===== src/rtl/keypad_scanner.sv =====
// 4x4 active-low matrix keypad scanner with debounce and ghost rejection.
// Columns are driven low one at a time. Rows are synchronized and sampled on
// the last cycle of each column's dwell. A full scan is judged on the col_4
// sample cycle and a debounce FSM turns stable single-key scans into
// one-cycle press pulses.
module keypad_scanner #(
   parameter int unsigned SCAN_DIV       = 100000,
   parameter int unsigned DEBOUNCE_SCANS = 4
) (
   input  logic       clk,
   input  logic       rst_n,
   input  logic       row_1,
   input  logic       row_2,
   input  logic       row_3,
   input  logic       row_4,
   output logic       col_1,
   output logic       col_2,
   output logic       col_3,
   output logic       col_4,
   output logic       keydown_num,
   output logic       keydown_start,
   output logic       keydown_confirm,
   output logic       keydown_clear,
   output logic [3:0] num
);

   localparam int unsigned   DivW      = $clog2(SCAN_DIV);
   localparam logic [DivW-1:0] DivLast = DivW'(SCAN_DIV - 1);
   localparam logic [3:0]    DebTarget = 4'(DEBOUNCE_SCANS);

   typedef enum logic [1:0] {
      StIdle,
      StPressChk,
      StHeld,
      StRelChk
   } state_e;

   // Row synchronizers (rows are active-low, so reset to idle-high)
   logic [3:0] row_raw;
   logic [3:0] row_meta_q;
   logic [3:0] row_sync_q;

   // Column scan
   logic [DivW-1:0] div_q, div_d;
   logic [1:0]      col_idx_q, col_idx_d;
   logic [3:0]      col_q, col_d;
   logic            sample;
   logic            eval;

   // Pressed-key image, indexed [row][col], 1 = pressed
   logic [3:0][3:0] keys_q, keys_d;

   // Scan classification
   logic [4:0] hit_cnt;
   logic [3:0] hit_code;
   logic       hit_none;
   logic       hit_single;

   // Key decode of hit_code
   logic       dec_digit_vld;
   logic [3:0] dec_digit;
   logic       dec_start;
   logic       dec_confirm;
   logic       dec_clear;

   // Debounce FSM
   state_e     state_q, state_d;
   logic [3:0] cnt_q, cnt_d;
   logic [3:0] cand_q, cand_d;
   logic       accept;

   // Outputs, pulse bits ordered {clear, confirm, start, num}
   logic [3:0] kd_q, kd_d;
   logic [3:0] num_q, num_d;

   assign row_raw = {row_4, row_3, row_2, row_1};

   // Two-flop synchronizer on every row
   always_ff @(posedge clk or negedge rst_n) begin
      if (!rst_n) begin
         row_meta_q <= 4'hF;
         row_sync_q <= 4'hF;
      end else begin
         row_meta_q <= row_raw;
         row_sync_q <= row_meta_q;
      end
   end

   // Dwell counter and column index advance; column drive follows the index
   always_comb begin
      sample    = (div_q == DivLast);
      eval      = sample && (col_idx_q == 2'd3);
      div_d     = sample ? '0 : div_q + DivW'(1);
      col_idx_d = sample ? col_idx_q + 2'd1 : col_idx_q;
      col_d     = ~(4'b0001 << col_idx_d);
   end

   // Column scan state
   always_ff @(posedge clk or negedge rst_n) begin
      if (!rst_n) begin
         div_q     <= '0;
         col_idx_q <= 2'd0;
         col_q     <= 4'b1110;
      end else begin
         div_q     <= div_d;
         col_idx_q <= col_idx_d;
         col_q     <= col_d;
      end
   end

   // Capture the driven column's rows into the key image on the sample cycle
   always_comb begin
      keys_d = keys_q;
      if (sample) begin
         for (int r = 0; r < 4; r++) begin
            keys_d[r][col_idx_q] = ~row_sync_q[r];
         end
      end
   end

   // Key image register
   always_ff @(posedge clk or negedge rst_n) begin
      if (!rst_n) begin
         keys_q <= '0;
      end else begin
         keys_q <= keys_d;
      end
   end

   // Count pressed keys; col_4 is taken live from keys_d on the eval cycle
   always_comb begin
      hit_cnt  = '0;
      hit_code = '0;
      for (int r = 0; r < 4; r++) begin
         for (int c = 0; c < 4; c++) begin
            if (keys_d[r][c]) begin
               hit_cnt  = hit_cnt + 5'd1;
               hit_code = {2'(r), 2'(c)};
            end
         end
      end
      hit_none   = (hit_cnt == 5'd0);
      hit_single = (hit_cnt == 5'd1);
   end

   // Map {row,col} code to key function; *, # and D fall to default
   always_comb begin
      dec_digit_vld = 1'b0;
      dec_digit     = 4'd0;
      dec_start     = 1'b0;
      dec_confirm   = 1'b0;
      dec_clear     = 1'b0;
      case (hit_code)
         4'h0: begin dec_digit_vld = 1'b1; dec_digit = 4'd1; end
         4'h1: begin dec_digit_vld = 1'b1; dec_digit = 4'd2; end
         4'h2: begin dec_digit_vld = 1'b1; dec_digit = 4'd3; end
         4'h3: dec_start = 1'b1;
         4'h4: begin dec_digit_vld = 1'b1; dec_digit = 4'd4; end
         4'h5: begin dec_digit_vld = 1'b1; dec_digit = 4'd5; end
         4'h6: begin dec_digit_vld = 1'b1; dec_digit = 4'd6; end
         4'h7: dec_confirm = 1'b1;
         4'h8: begin dec_digit_vld = 1'b1; dec_digit = 4'd7; end
         4'h9: begin dec_digit_vld = 1'b1; dec_digit = 4'd8; end
         4'hA: begin dec_digit_vld = 1'b1; dec_digit = 4'd9; end
         4'hB: dec_clear = 1'b1;
         4'hD: begin dec_digit_vld = 1'b1; dec_digit = 4'd0; end
         default: ;
      endcase
   end

   // Debounce FSM next state; only moves on a scan evaluation.
   // MULTI is never a press and counts as "key present" during release.
   always_comb begin
      state_d = state_q;
      cnt_d   = cnt_q;
      cand_d  = cand_q;
      accept  = 1'b0;
      if (eval) begin
         unique case (state_q)
            StIdle: begin
               if (hit_single) begin
                  cand_d = hit_code;
                  cnt_d  = 4'd1;
                  if (DebTarget == 4'd1) begin
                     state_d = StHeld;
                     accept  = 1'b1;
                  end else begin
                     state_d = StPressChk;
                  end
               end
            end
            StPressChk: begin
               if (hit_single) begin
                  if (hit_code == cand_q) begin
                     cnt_d = cnt_q + 4'd1;
                     if (cnt_q + 4'd1 == DebTarget) begin
                        state_d = StHeld;
                        accept  = 1'b1;
                     end
                  end else begin
                     cand_d = hit_code;
                     cnt_d  = 4'd1;
                  end
               end else begin
                  state_d = StIdle;
                  cnt_d   = 4'd0;
               end
            end
            StHeld: begin
               if (hit_none) begin
                  if (DebTarget == 4'd1) begin
                     state_d = StIdle;
                     cnt_d   = 4'd0;
                  end else begin
                     state_d = StRelChk;
                     cnt_d   = 4'd1;
                  end
               end
            end
            StRelChk: begin
               if (hit_none) begin
                  cnt_d = cnt_q + 4'd1;
                  if (cnt_q + 4'd1 == DebTarget) begin
                     state_d = StIdle;
                     cnt_d   = 4'd0;
                  end
               end else begin
                  state_d = StHeld;
               end
            end
            default: begin
               state_d = StIdle;
               cnt_d   = 4'd0;
            end
         endcase
      end
   end

   // Debounce FSM state register
   always_ff @(posedge clk or negedge rst_n) begin
      if (!rst_n) begin
         state_q <= StIdle;
         cnt_q   <= 4'd0;
         cand_q  <= 4'd0;
      end else begin
         state_q <= state_d;
         cnt_q   <= cnt_d;
         cand_q  <= cand_d;
      end
   end

   // Press pulses and digit latch; on accept hit_code equals the candidate
   always_comb begin
      kd_d  = 4'b0000;
      num_d = num_q;
      if (accept) begin
         kd_d = {dec_clear, dec_confirm, dec_start, dec_digit_vld};
         if (dec_digit_vld) begin
            num_d = dec_digit;
         end
      end
   end

   // Output registers
   always_ff @(posedge clk or negedge rst_n) begin
      if (!rst_n) begin
         kd_q  <= 4'b0000;
         num_q <= 4'd0;
      end else begin
         kd_q  <= kd_d;
         num_q <= num_d;
      end
   end

   assign col_1           = col_q[0];
   assign col_2           = col_q[1];
   assign col_3           = col_q[2];
   assign col_4           = col_q[3];
   assign keydown_num     = kd_q[0];
   assign keydown_start   = kd_q[1];
   assign keydown_confirm = kd_q[2];
   assign keydown_clear   = kd_q[3];
   assign num             = num_q;

endmodule


===== config.mk =====
export PLATFORM = asap7
export DESIGN_NAME = keypad_scanner
export DESIGN_NICKNAME = d
export VERILOG_FILES = /design/src/rtl/keypad_scanner.sv
export SDC_FILE = /design/constraint.sdc
export NUM_CORES = 1
export LEC_CHECK = 0
export ABC_AREA = 1
export ABC_CLOCK_PERIOD_IN_PS = 2170
export BUFFER_PORTS_ARGS = -buffer_cell BUFx2_ASAP7_75t_R
export CAP_MARGIN = 20
export CORE_ASPECT_RATIO = 1.4
export CORE_MARGIN = 1
export CORE_UTILIZATION = 60
export CORNER = WC
export CTS_CLUSTER_DIAMETER = 40
export CTS_CLUSTER_SIZE = 10
export DETAILED_ROUTE_END_ITERATION = 7
export GPL_TIMING_DRIVEN = 1
export PLACE_DENSITY = 0.79
export SETUP_SLACK_MARGIN = 2.0
export SYNTH_ARGS = -nofsm -noshare
export SYNTH_HDL_FRONTEND = slang
export SYNTH_SLANG_ARGS = --single-unit

===== constraint.sdc =====
# times in ps, capacitances in fF
create_clock -name clk -period 2170 [get_ports clk]
set_clock_uncertainty 10 [all_clocks]
set_input_delay 217 -clock clk [delete_from_list [all_inputs] [get_ports clk]]
set_output_delay 217 -clock clk [all_outputs]
set_load 1 [all_outputs]

# Word level (Yosys, flattened, before mapping)
# Cells that the tools add are included.
# word_totals
memories	0
regBits	65
rom_bits	0
mem_bits_rw	0
latchBits	0
# op_classes
n_mux	70
n_addsub	18
n_bitwise	5
div_mod_pow	0
eq_ne	28
shifts	1
order_cmp	2
n_reduce_logical	11
mul	0
# op_table
cell	n
2-to-1 mux 4 bit	22
2-to-1 mux 5 bit	15
adder 5 x 1 -> 5 bit, second input constant	14
one-hot mux 4 bit (9 select lines)	1
equality test 4 x 3 -> 1 bit, second input constant	5
equality test 4 bit, second input constant	5
2-to-1 mux 2 bit	10
adder 17 x 1 -> 17 bit, second input constant	1
equality test 17 bit, second input constant	1
2-to-1 mux 17 bit	1
bitwise mux 4 bit	4
2-to-1 mux 16 bit	1
one-hot mux 4 bit (4 select lines)	1
2-to-1 mux 1 bit	12
inequality test 2 bit, second input constant	5
OR reduction 10 bit	1
inequality test 3 bit, second input constant	3
equality test 4 x 2 -> 1 bit, second input constant	2
one-hot mux 2 bit (4 select lines)	1
one-hot mux 4 bit (2 select lines)	1
equality test 2 bit, second input constant	3
AND reduction 6 bit	1
equality test 5 x 1 -> 1 bit, second input constant	1
zero test 5 bit	1
other kinds (19)	23

# Depth between registers and ports, before layout
# Gate-level depths: netlist of the first run.
# logic_depth
word_depth	42
depth_mapped	37
depth_no_buf	37

# Least setup slack after synthesis of the first run
# No wires, ideal clock.
# synth_timing
path_kind	flip-flop to flip-flop
start	reg div_q[11]
end	reg kd_q[3]
required_ps	2146.1
path_stages_with_launch	37
arrival_ps	1393.0
period_less_slack_ps	1416.9
path_buffers	1
path_slack_ps	753.1
cell_sequence	DFFASRHQNx1 NAND2x2 NOR2x1 NAND2x2 NOR3x2 NAND2x2 NOR2x2 BUFx6f AOI21x1 AOI21x1 NOR3x1 OAI21x1 NAND2x1 NOR2x2 OAI21x1 NAND2x1 NOR2x2 NAND2x2 FAx1 INVx1 AOI21x1 OAI21x1 NAND2x1 NOR2x1 OAI21x1 NAND2x1 NOR2x1 OAI21x1 NAND2x1 NAND2x1 AOI21x1 NAND3x2 INVx3 NAND2x2 INVx2 NAND2x2 NOR2x2
# synth_via
elab_chain_cells	38
elab_cells_between_ends	58
# synth_lines
element	line_no	source
start: declaration	44	logic [DivW-1:0] div_q, div_d;
start signal: assignment	105	div_q <= div_d;
equality test 17 bit (*)	91	sample = (div_q == DivLast);
2-to-1 mux 16 bit	114	if (sample) begin
2-to-1 mux 1 bit	136	if (keys_d[r][c]) begin
adder 1 x 1 -> 2 bit	137	hit_cnt = hit_cnt + 5'd1;
2-to-1 mux 5 bit	136	
adder 5 x 1 -> 5 bit	137	
2-to-1 mux 5 bit	136	
adder 5 x 1 -> 5 bit	137	
[23 not listed]	n/a	
adder 5 x 1 -> 5 bit	137	
2-to-1 mux 5 bit	136	
equality test 5 x 1 -> 1 bit	143	hit_single = (hit_cnt == 5'd1);
2-to-1 mux 1 bit	193	if (hit_single) begin
2-to-1 mux 1 bit	179	unique case (state_q)
2-to-1 mux 1 bit	178	if (eval) begin
2-to-1 mux 4 bit (*)	256	if (accept) begin
net kd_d[3]	73	logic [3:0] kd_q, kd_d;
end signal: assignment	270	kd_q <= kd_d;
end: declaration	73	
# The timed path passes the listed nets; every way through them passes the cells marked *.
# A chain may end at the register's enable or synchronous reset.

# Final worst setup path of the first run
# Same ends and word-level chain as after synthesis.

==> results of run 1 <==
[critical path, delay by kind of cell, from the launching register on]
family / cells / cell delay [ps]
AND/OR/NAND/NOR: 23 / 813
AO/OA/AOI/OAI: 9 / 350
adder cells (fa/ha/maj): 1 / 149
flip-flops: 1 / 124
buffers and inverters: 3 / 107
[kinds of logic after synthesis]
logic type,after synthesis,synth area share (%)
compound gates,167,22.2
xor+xnor,19,3.69
fa+ha+maj,1,0.247
buf+inv,121,7.31
flops,65,29.8
other cells,1,0.0530
simple gates,272,36.6
[flip-flops by register name (all words and copies together), names as in the netlist]
name	count
div_q	17
keys_q	16
cand_q	4
cnt_q	4
col_q	4
kd_q	4
num	4
row_meta_q	4
row_sync_q	4
col_idx_q	2
state_q	2
[metal layers]
metal	GRT usage, %	vias to the layer above	part of all wire (%)	routed length, um
M6	0	0	0	0
M3	22.8	166	63	808
M7	0	-	0	0
M1	-	2135	-	-
M5	1.77	0	1.5	20
M4	1.91	24	5.1	66
M2	17.3	2869	31	396
[power by group through the flow]
stage	sequential, mW	combinational, mW	clock [mW]
3_3_place_gp	0.0175	0.00229	0
3_5_place_dp	0.0175	0.00230	0
2_1_floorplan	0.0175	0.00166	0
5_1_grt	0.0171	0.00248	0.0207
6_report	0.0171	0.00233	0.0195
4_1_cts	0.0171	0.00230	0.0196
[placed cells by master, fill, tap and decap left out, drive strengths merged, types with 9 or more instances in the layout]
master	n
OA21	12
NOR2	94
INV	108
AOI21	39
AND3	17
TIEHI	65
AO21	33
NOR3	9
AND2	22
NAND2	86
OAI21	79
NAND3	30
DFFASRHQN	65
XOR2	19
BUF	30
[final timing paths]
check                      cells after the start                 endpoint  slack, ps
max                                           36        kd_q[3]$_DFF_PN0_        594
min reg2reg                                    1  row_sync_q[3]$_DFF_PN1_         57
max in group asynchronous                      2       col_q[3]$_DFF_PN1_       1781
max reg2reg                                   36        kd_q[3]$_DFF_PN0_        594
min                                            1  row_sync_q[3]$_DFF_PN1_         57
min in group asynchronous                      1      div_q[15]$_DFF_PN0_        147
[final cells by class]
class / instances / share of cell area, %
clock buffers: 12 / 1.63
clock inverters: 2 / 0.162
inverters: 106 / 5.39
multi-input cells: 459 / 57.6
flip-flops and latches: 65 / 27.3
well taps: 102 / 3.30
tie cells: 65 / 3.15
repair buffers: 18 / 1.47
==> run summary, run 1 <==
Final Power -> 38.9 uW
CTS buffer count -> 9
final setup TNS -> 0 ps
CP max FO -> 13
Reg clk slew, reported paths -> 33 ps
Synth top cells by count -> INVx1 (95), NOR2x1 (81), OAI21x1 (79), NAND2x1 (72), DFFASRHQNx1 (65)
placed cell area -> 88.5 sq um
RSZ-0062 raised after global routing -> no
hold slack -> 57.2 ps
storage element area -> 24.6 sq um
Placer Congestion -> 0.536
post-layout min period -> 1576 ps
critical path type -> reg -> reg
Async S/R FF share, synth -> 100%
pin count of the biggest net entering global routing -> 45
fill count -> 722
area leader, netlist -> DFFASRHQNx1
# rows -> 51
Hold Startpoint -> row_meta_q[3]$_DFF_PN1_
Max clock buf depth -> 2
final setup violation count -> 0
Critical Path Max Stage Delay -> 149 ps
Worst EP required -> 2242 ps
clock latency on the worst-skew pair -> 91 ps
Yosys reg bits -> 65
predominant post-synthesis flop cell -> DFFASRHQNx1
Inserted Diodes -> 0
slowest stage cell, crit path -> FAx1
DP Wirelength -> 1110 um
total of max-cap violations -> 0
endpoints failing hold -> 0
crit path DAT -> 1648 ps
Final Util -> 66.2%
LEAKAGE -> 1060 nW
Synth Warn # -> 1
worst hold path type -> reg -> reg
cell with the most instances after synthesis -> INVx1
dpl cells -> 815
cell count after synthesis -> 646
H-tree levels -> 3
count of cell types in the netlist -> 31
drt total wl -> 1290 um
die width -> 11.9 um
Crit Reg-Reg Startpoint -> div_q[11]$_DFF_PN0_
vias in the first global route -> 5243
I/O pin cnt -> 18
final period utilization -> 72.6%
sequential element share of the synthesized area -> 29.8%
worst setup margin -> 594 ps
Critical Path Source Type -> flop
Max IR drop VDD -> 0.000219 V
net load switching power -> 10.9 uW
Tightest Pin Transition -> 208 ps
synth top area cells -> DFFASRHQNx1 (30%), OAI21x1 (11%), NOR2x1 (8.6%)
dpl ws -> 604 ps
Setup Fix Bufs, Post-CTS -> 0
hold buffers post-CTS -> 0
CP Launch Point -> div_q[11]$_DFF_PN0_
first-pass GRT wire length -> 2290 um
clock root cell -> BUFx4
status -> complete, no violations
Int Pwr -> 27.0 uW
post-synth top area share -> 29.8%
vias post-DR -> 5194
area grow syn2layout -> 9.13%
Sw Ratio -> 27.9%
Layout Nets -> 731
Critical Path Sink Type -> flop
DR pass1 iterations -> 4
Post-CTS Resized -> 0
Port Buffer Count -> 17
Worst slew margin -> 34.9%
ANT nets after route -> 0
core area -> 136 sq um
layout cell share with drive strength beyond 1 -> 19.9%
register share of total power -> 43.9%
Avg WL per Cell -> 1.56 um
total track usage -> 9.21%
clock sink count -> 65
Die Span Y -> 15.9 um
Final Slew Violations -> 0
Combinational Power Share -> 6.0%
1st-iter DRT viols -> 109
DRC -> 0
Die ar. -> 189 sq um
TritonCTS clock tree -> built
Initial Util -> 60.7%
final instance area -> 90.1 sq um
Multi-input gate area -> 51.9 sq um
fmax -> 0.635 GHz
Layout Cells excl Fill -> 829
Mean Syn Cell Area -> 0.128 sq um
Clk pwr share -> 50.1%
total gr overflow -> 0
Vias per Instance -> 6.27
power per standard cell area -> 431 nW/um^2
Mapped Area -> 82.6 sq um
(Power assumes the default switching activity.)
==> inputs of run 2 (changes only) <==
Settings changed: ABC_CLOCK_PERIOD_IN_PS 2170 to 1420, CORE_UTILIZATION 60 to 57.
Clock period 2170 ps to 1420 ps, I/O delays scaled along.
==> run 2 against run 1 <==
Compared with the run above:
- largest cell class unchanged
- clock power increased by 79%
- combinational power increased by 38%
- total power increased by 65%
==> run summary, run 2 (synthesized netlist as in run 1, its figures left out) <==
status -> complete, no violations
pin count of the biggest net entering global routing -> 38 (-16%)
routed wl M3 -> 887 um (+9.8%)
Die Span Y -> 16.2 um (+2.3%)
layout cell share with drive strength beyond 1 -> 27.4% (+7.4 points)
vias in the first global route -> 5373 (+2.5%)
clock root cell -> BUFx4
final setup violation count -> 0 (unchanged)
worst hold path type -> in -> reg
critical path type -> reg -> reg
Final Power -> 64.2 uW (+65%)
Die ar. -> 198 sq um (+4.5%)
H-tree levels -> 3 (unchanged)
1st-iter DRT viols -> 48 (-56%)
# rows -> 52 (+2.0%)
area grow syn2layout -> 15.7%
DR pass1 iterations -> 4 (unchanged)
final instance area -> 95.5 sq um (+6.0%)
max reg flops -> 17 (unchanged)
core area -> 142 sq um (+4.2%)
Vias per Instance -> 6.15 (-1.8%)
Layout Nets -> 787 (+7.7%)
endpoints failing hold -> 0 (unchanged)
total of max-cap violations -> 0 (unchanged)
Initial Util -> 58.3% (-2.4 points)
Max IR drop VDD -> 0.000401 V (+83%)
commonest non-fill, non-tap cell in the layout -> INVx1
fmax -> 0.733 GHz (+15%)
DP Wirelength -> 1140 um (+2.5%)
LEAKAGE -> 1200 nW (+13%)
Avg WL per Cell -> 1.57 um (+0.98%)
Worst slew margin -> 38.0% (+3.1 points)
Critical Path Source Type -> flop
Final Slew Violations -> 0 (unchanged)
routed wl M4 -> 64 um (-3.0%)
Max clock buf depth -> 2 (unchanged)
total track usage -> 8.81% (-0.40 points)
post-layout min period -> 1364 ps (-211 ps)
die width -> 12.2 um (+2.2%)
most frequent cells in the layout -> INVx1 (92), NOR2x1 (79), OAI21x1 (79)
total gr overflow -> 0 (unchanged)
CP Buf/Inv Count -> 5 (+2)
Critical Path Max Stage Delay -> 115 ps (-33 ps)
Worst EP required -> 1472 ps (-770 ps)
I/O pin cnt -> 18 (unchanged)
Tightest Pin Transition -> 199 ps (-9.87 ps)
power per standard cell area -> 672 nW/um^2 (+56%)
slowest stage cell, crit path -> DFFASRHQNx1
Inserted Diodes -> 0 (unchanged)
Port Buffer Count -> 17 (unchanged)
crit path DAT -> 1416 ps (-232 ps)
DRT M2 WL -> 421 um (+6.3%)
Reg with most FFs -> div_q
TritonCTS clock tree -> built
cell family with most CP delay -> simple AND/OR/NAND/NOR gates
ANT nets after route -> 0 (unchanged)
CP max FO -> 6 (-7)
clock sink count -> 65 (unchanged)
vias post-DR -> 5469 (+5.3%)
drt total wl -> 1400 um (+8.3%)
final period utilization -> 96.1% (+23 points)
Regs by FF count -> div_q x17, keys_q x16
Critical Path Sink Type -> flop
hold buffers post-CTS -> 0 (unchanged)
hold slack -> 37.2 ps (-20.1 ps)
first-pass GRT wire length -> 2330 um (+1.9%)
cell mode on critical path -> NAND2x1
final setup TNS -> 0 ps (unchanged)
clock latency on the worst-skew pair -> 91 ps (about the same)
Placer Congestion -> 0.556 (+3.7%)
DRC -> 0 (unchanged)
CTS buffer count -> 9 (unchanged)
placed cell area -> 89.2 sq um (+0.72%)
Reg clk slew, reported paths -> 35 ps (+2 ps)
==> run 2: through the flow <==
step           instances  util [%]  setup WS [ps]
6_report             889      67.4           55.7
5_1_grt              889      67.4          -8.97
4_1_cts              855      65.1           9.92
3_5_place_dp         825      62.9          -25.5
3_3_place_gp         825      62.9           8.90
2_1_floorplan        710         -           3.13
==> run 2: final cells by class <==
class	count	area (sq um)
Inverter	106	4.90
Clock inverter	2	0.175
Fill cell	748	46.2
Multi-Input combinational cell	459	52.4
Sequential cell	65	24.6
Tie cell	65	2.84
Tap cell	104	3.03
Clock buffer	14	1.81
Timing Repair Buffer	74	5.70
==> run 2: final timing paths <==
path / from / to / slack (ps) / cells past startpoint
max: div_q[4]$_DFF_PN0_ / state_q[1]$_DFFE_PN0P_ / 56 / 37
min: row_1 / row_meta_q[0]$_DFF_PN1_ / 37 / 1
max reg2reg: div_q[4]$_DFF_PN0_ / state_q[1]$_DFFE_PN0P_ / 56 / 37
min reg2reg: row_meta_q[0]$_DFF_PN1_ / row_sync_q[0]$_DFF_PN1_ / 55 / 1
max in group asynchronous: rst_n / row_meta_q[3]$_DFF_PN1_ / 1095 / 2
min in group asynchronous: rst_n / cnt_q[3]$_DFFE_PN0P_ / 61 / 1
==> run 2: repair_timing <==
| action | in CTS | in global routing |
|---|---|---|
| resized for setup | 0 | 13 |
| setup buffers | 14 | 34 |
| pin swaps | 6 | 41 |
| setup endpoints to repair | 13 | 17 |
==> run 2: power by group <==
part,switching (mW),internal [mW],leakage [nW]
logic,0.00194,0.000251,1030
registers,0.000253,0.0256,130
clock network,0.0158,0.0192,35.6
total,0.0180,0.0451,1200
==> run 2: worst reg2reg max path, delay by kind of cell (launching register included) <==
kind / cells / stage delay (ps)
simple gates: 21 / 689
buf+inv: 5 / 183
compound gates: 11 / 339
flops: 1 / 115
==> run 2: per-layer routing <==
layer  part of all wire [%]  global-route usage [%]  vias up
M3                       63                    22.6      172
M2                       30                    15.9     3022
M1                        -                       -     2248
M6                        0                       0        0
M7                        0                       0        -
M4                      4.6                    1.53       27
M5                      1.7                    1.87        0
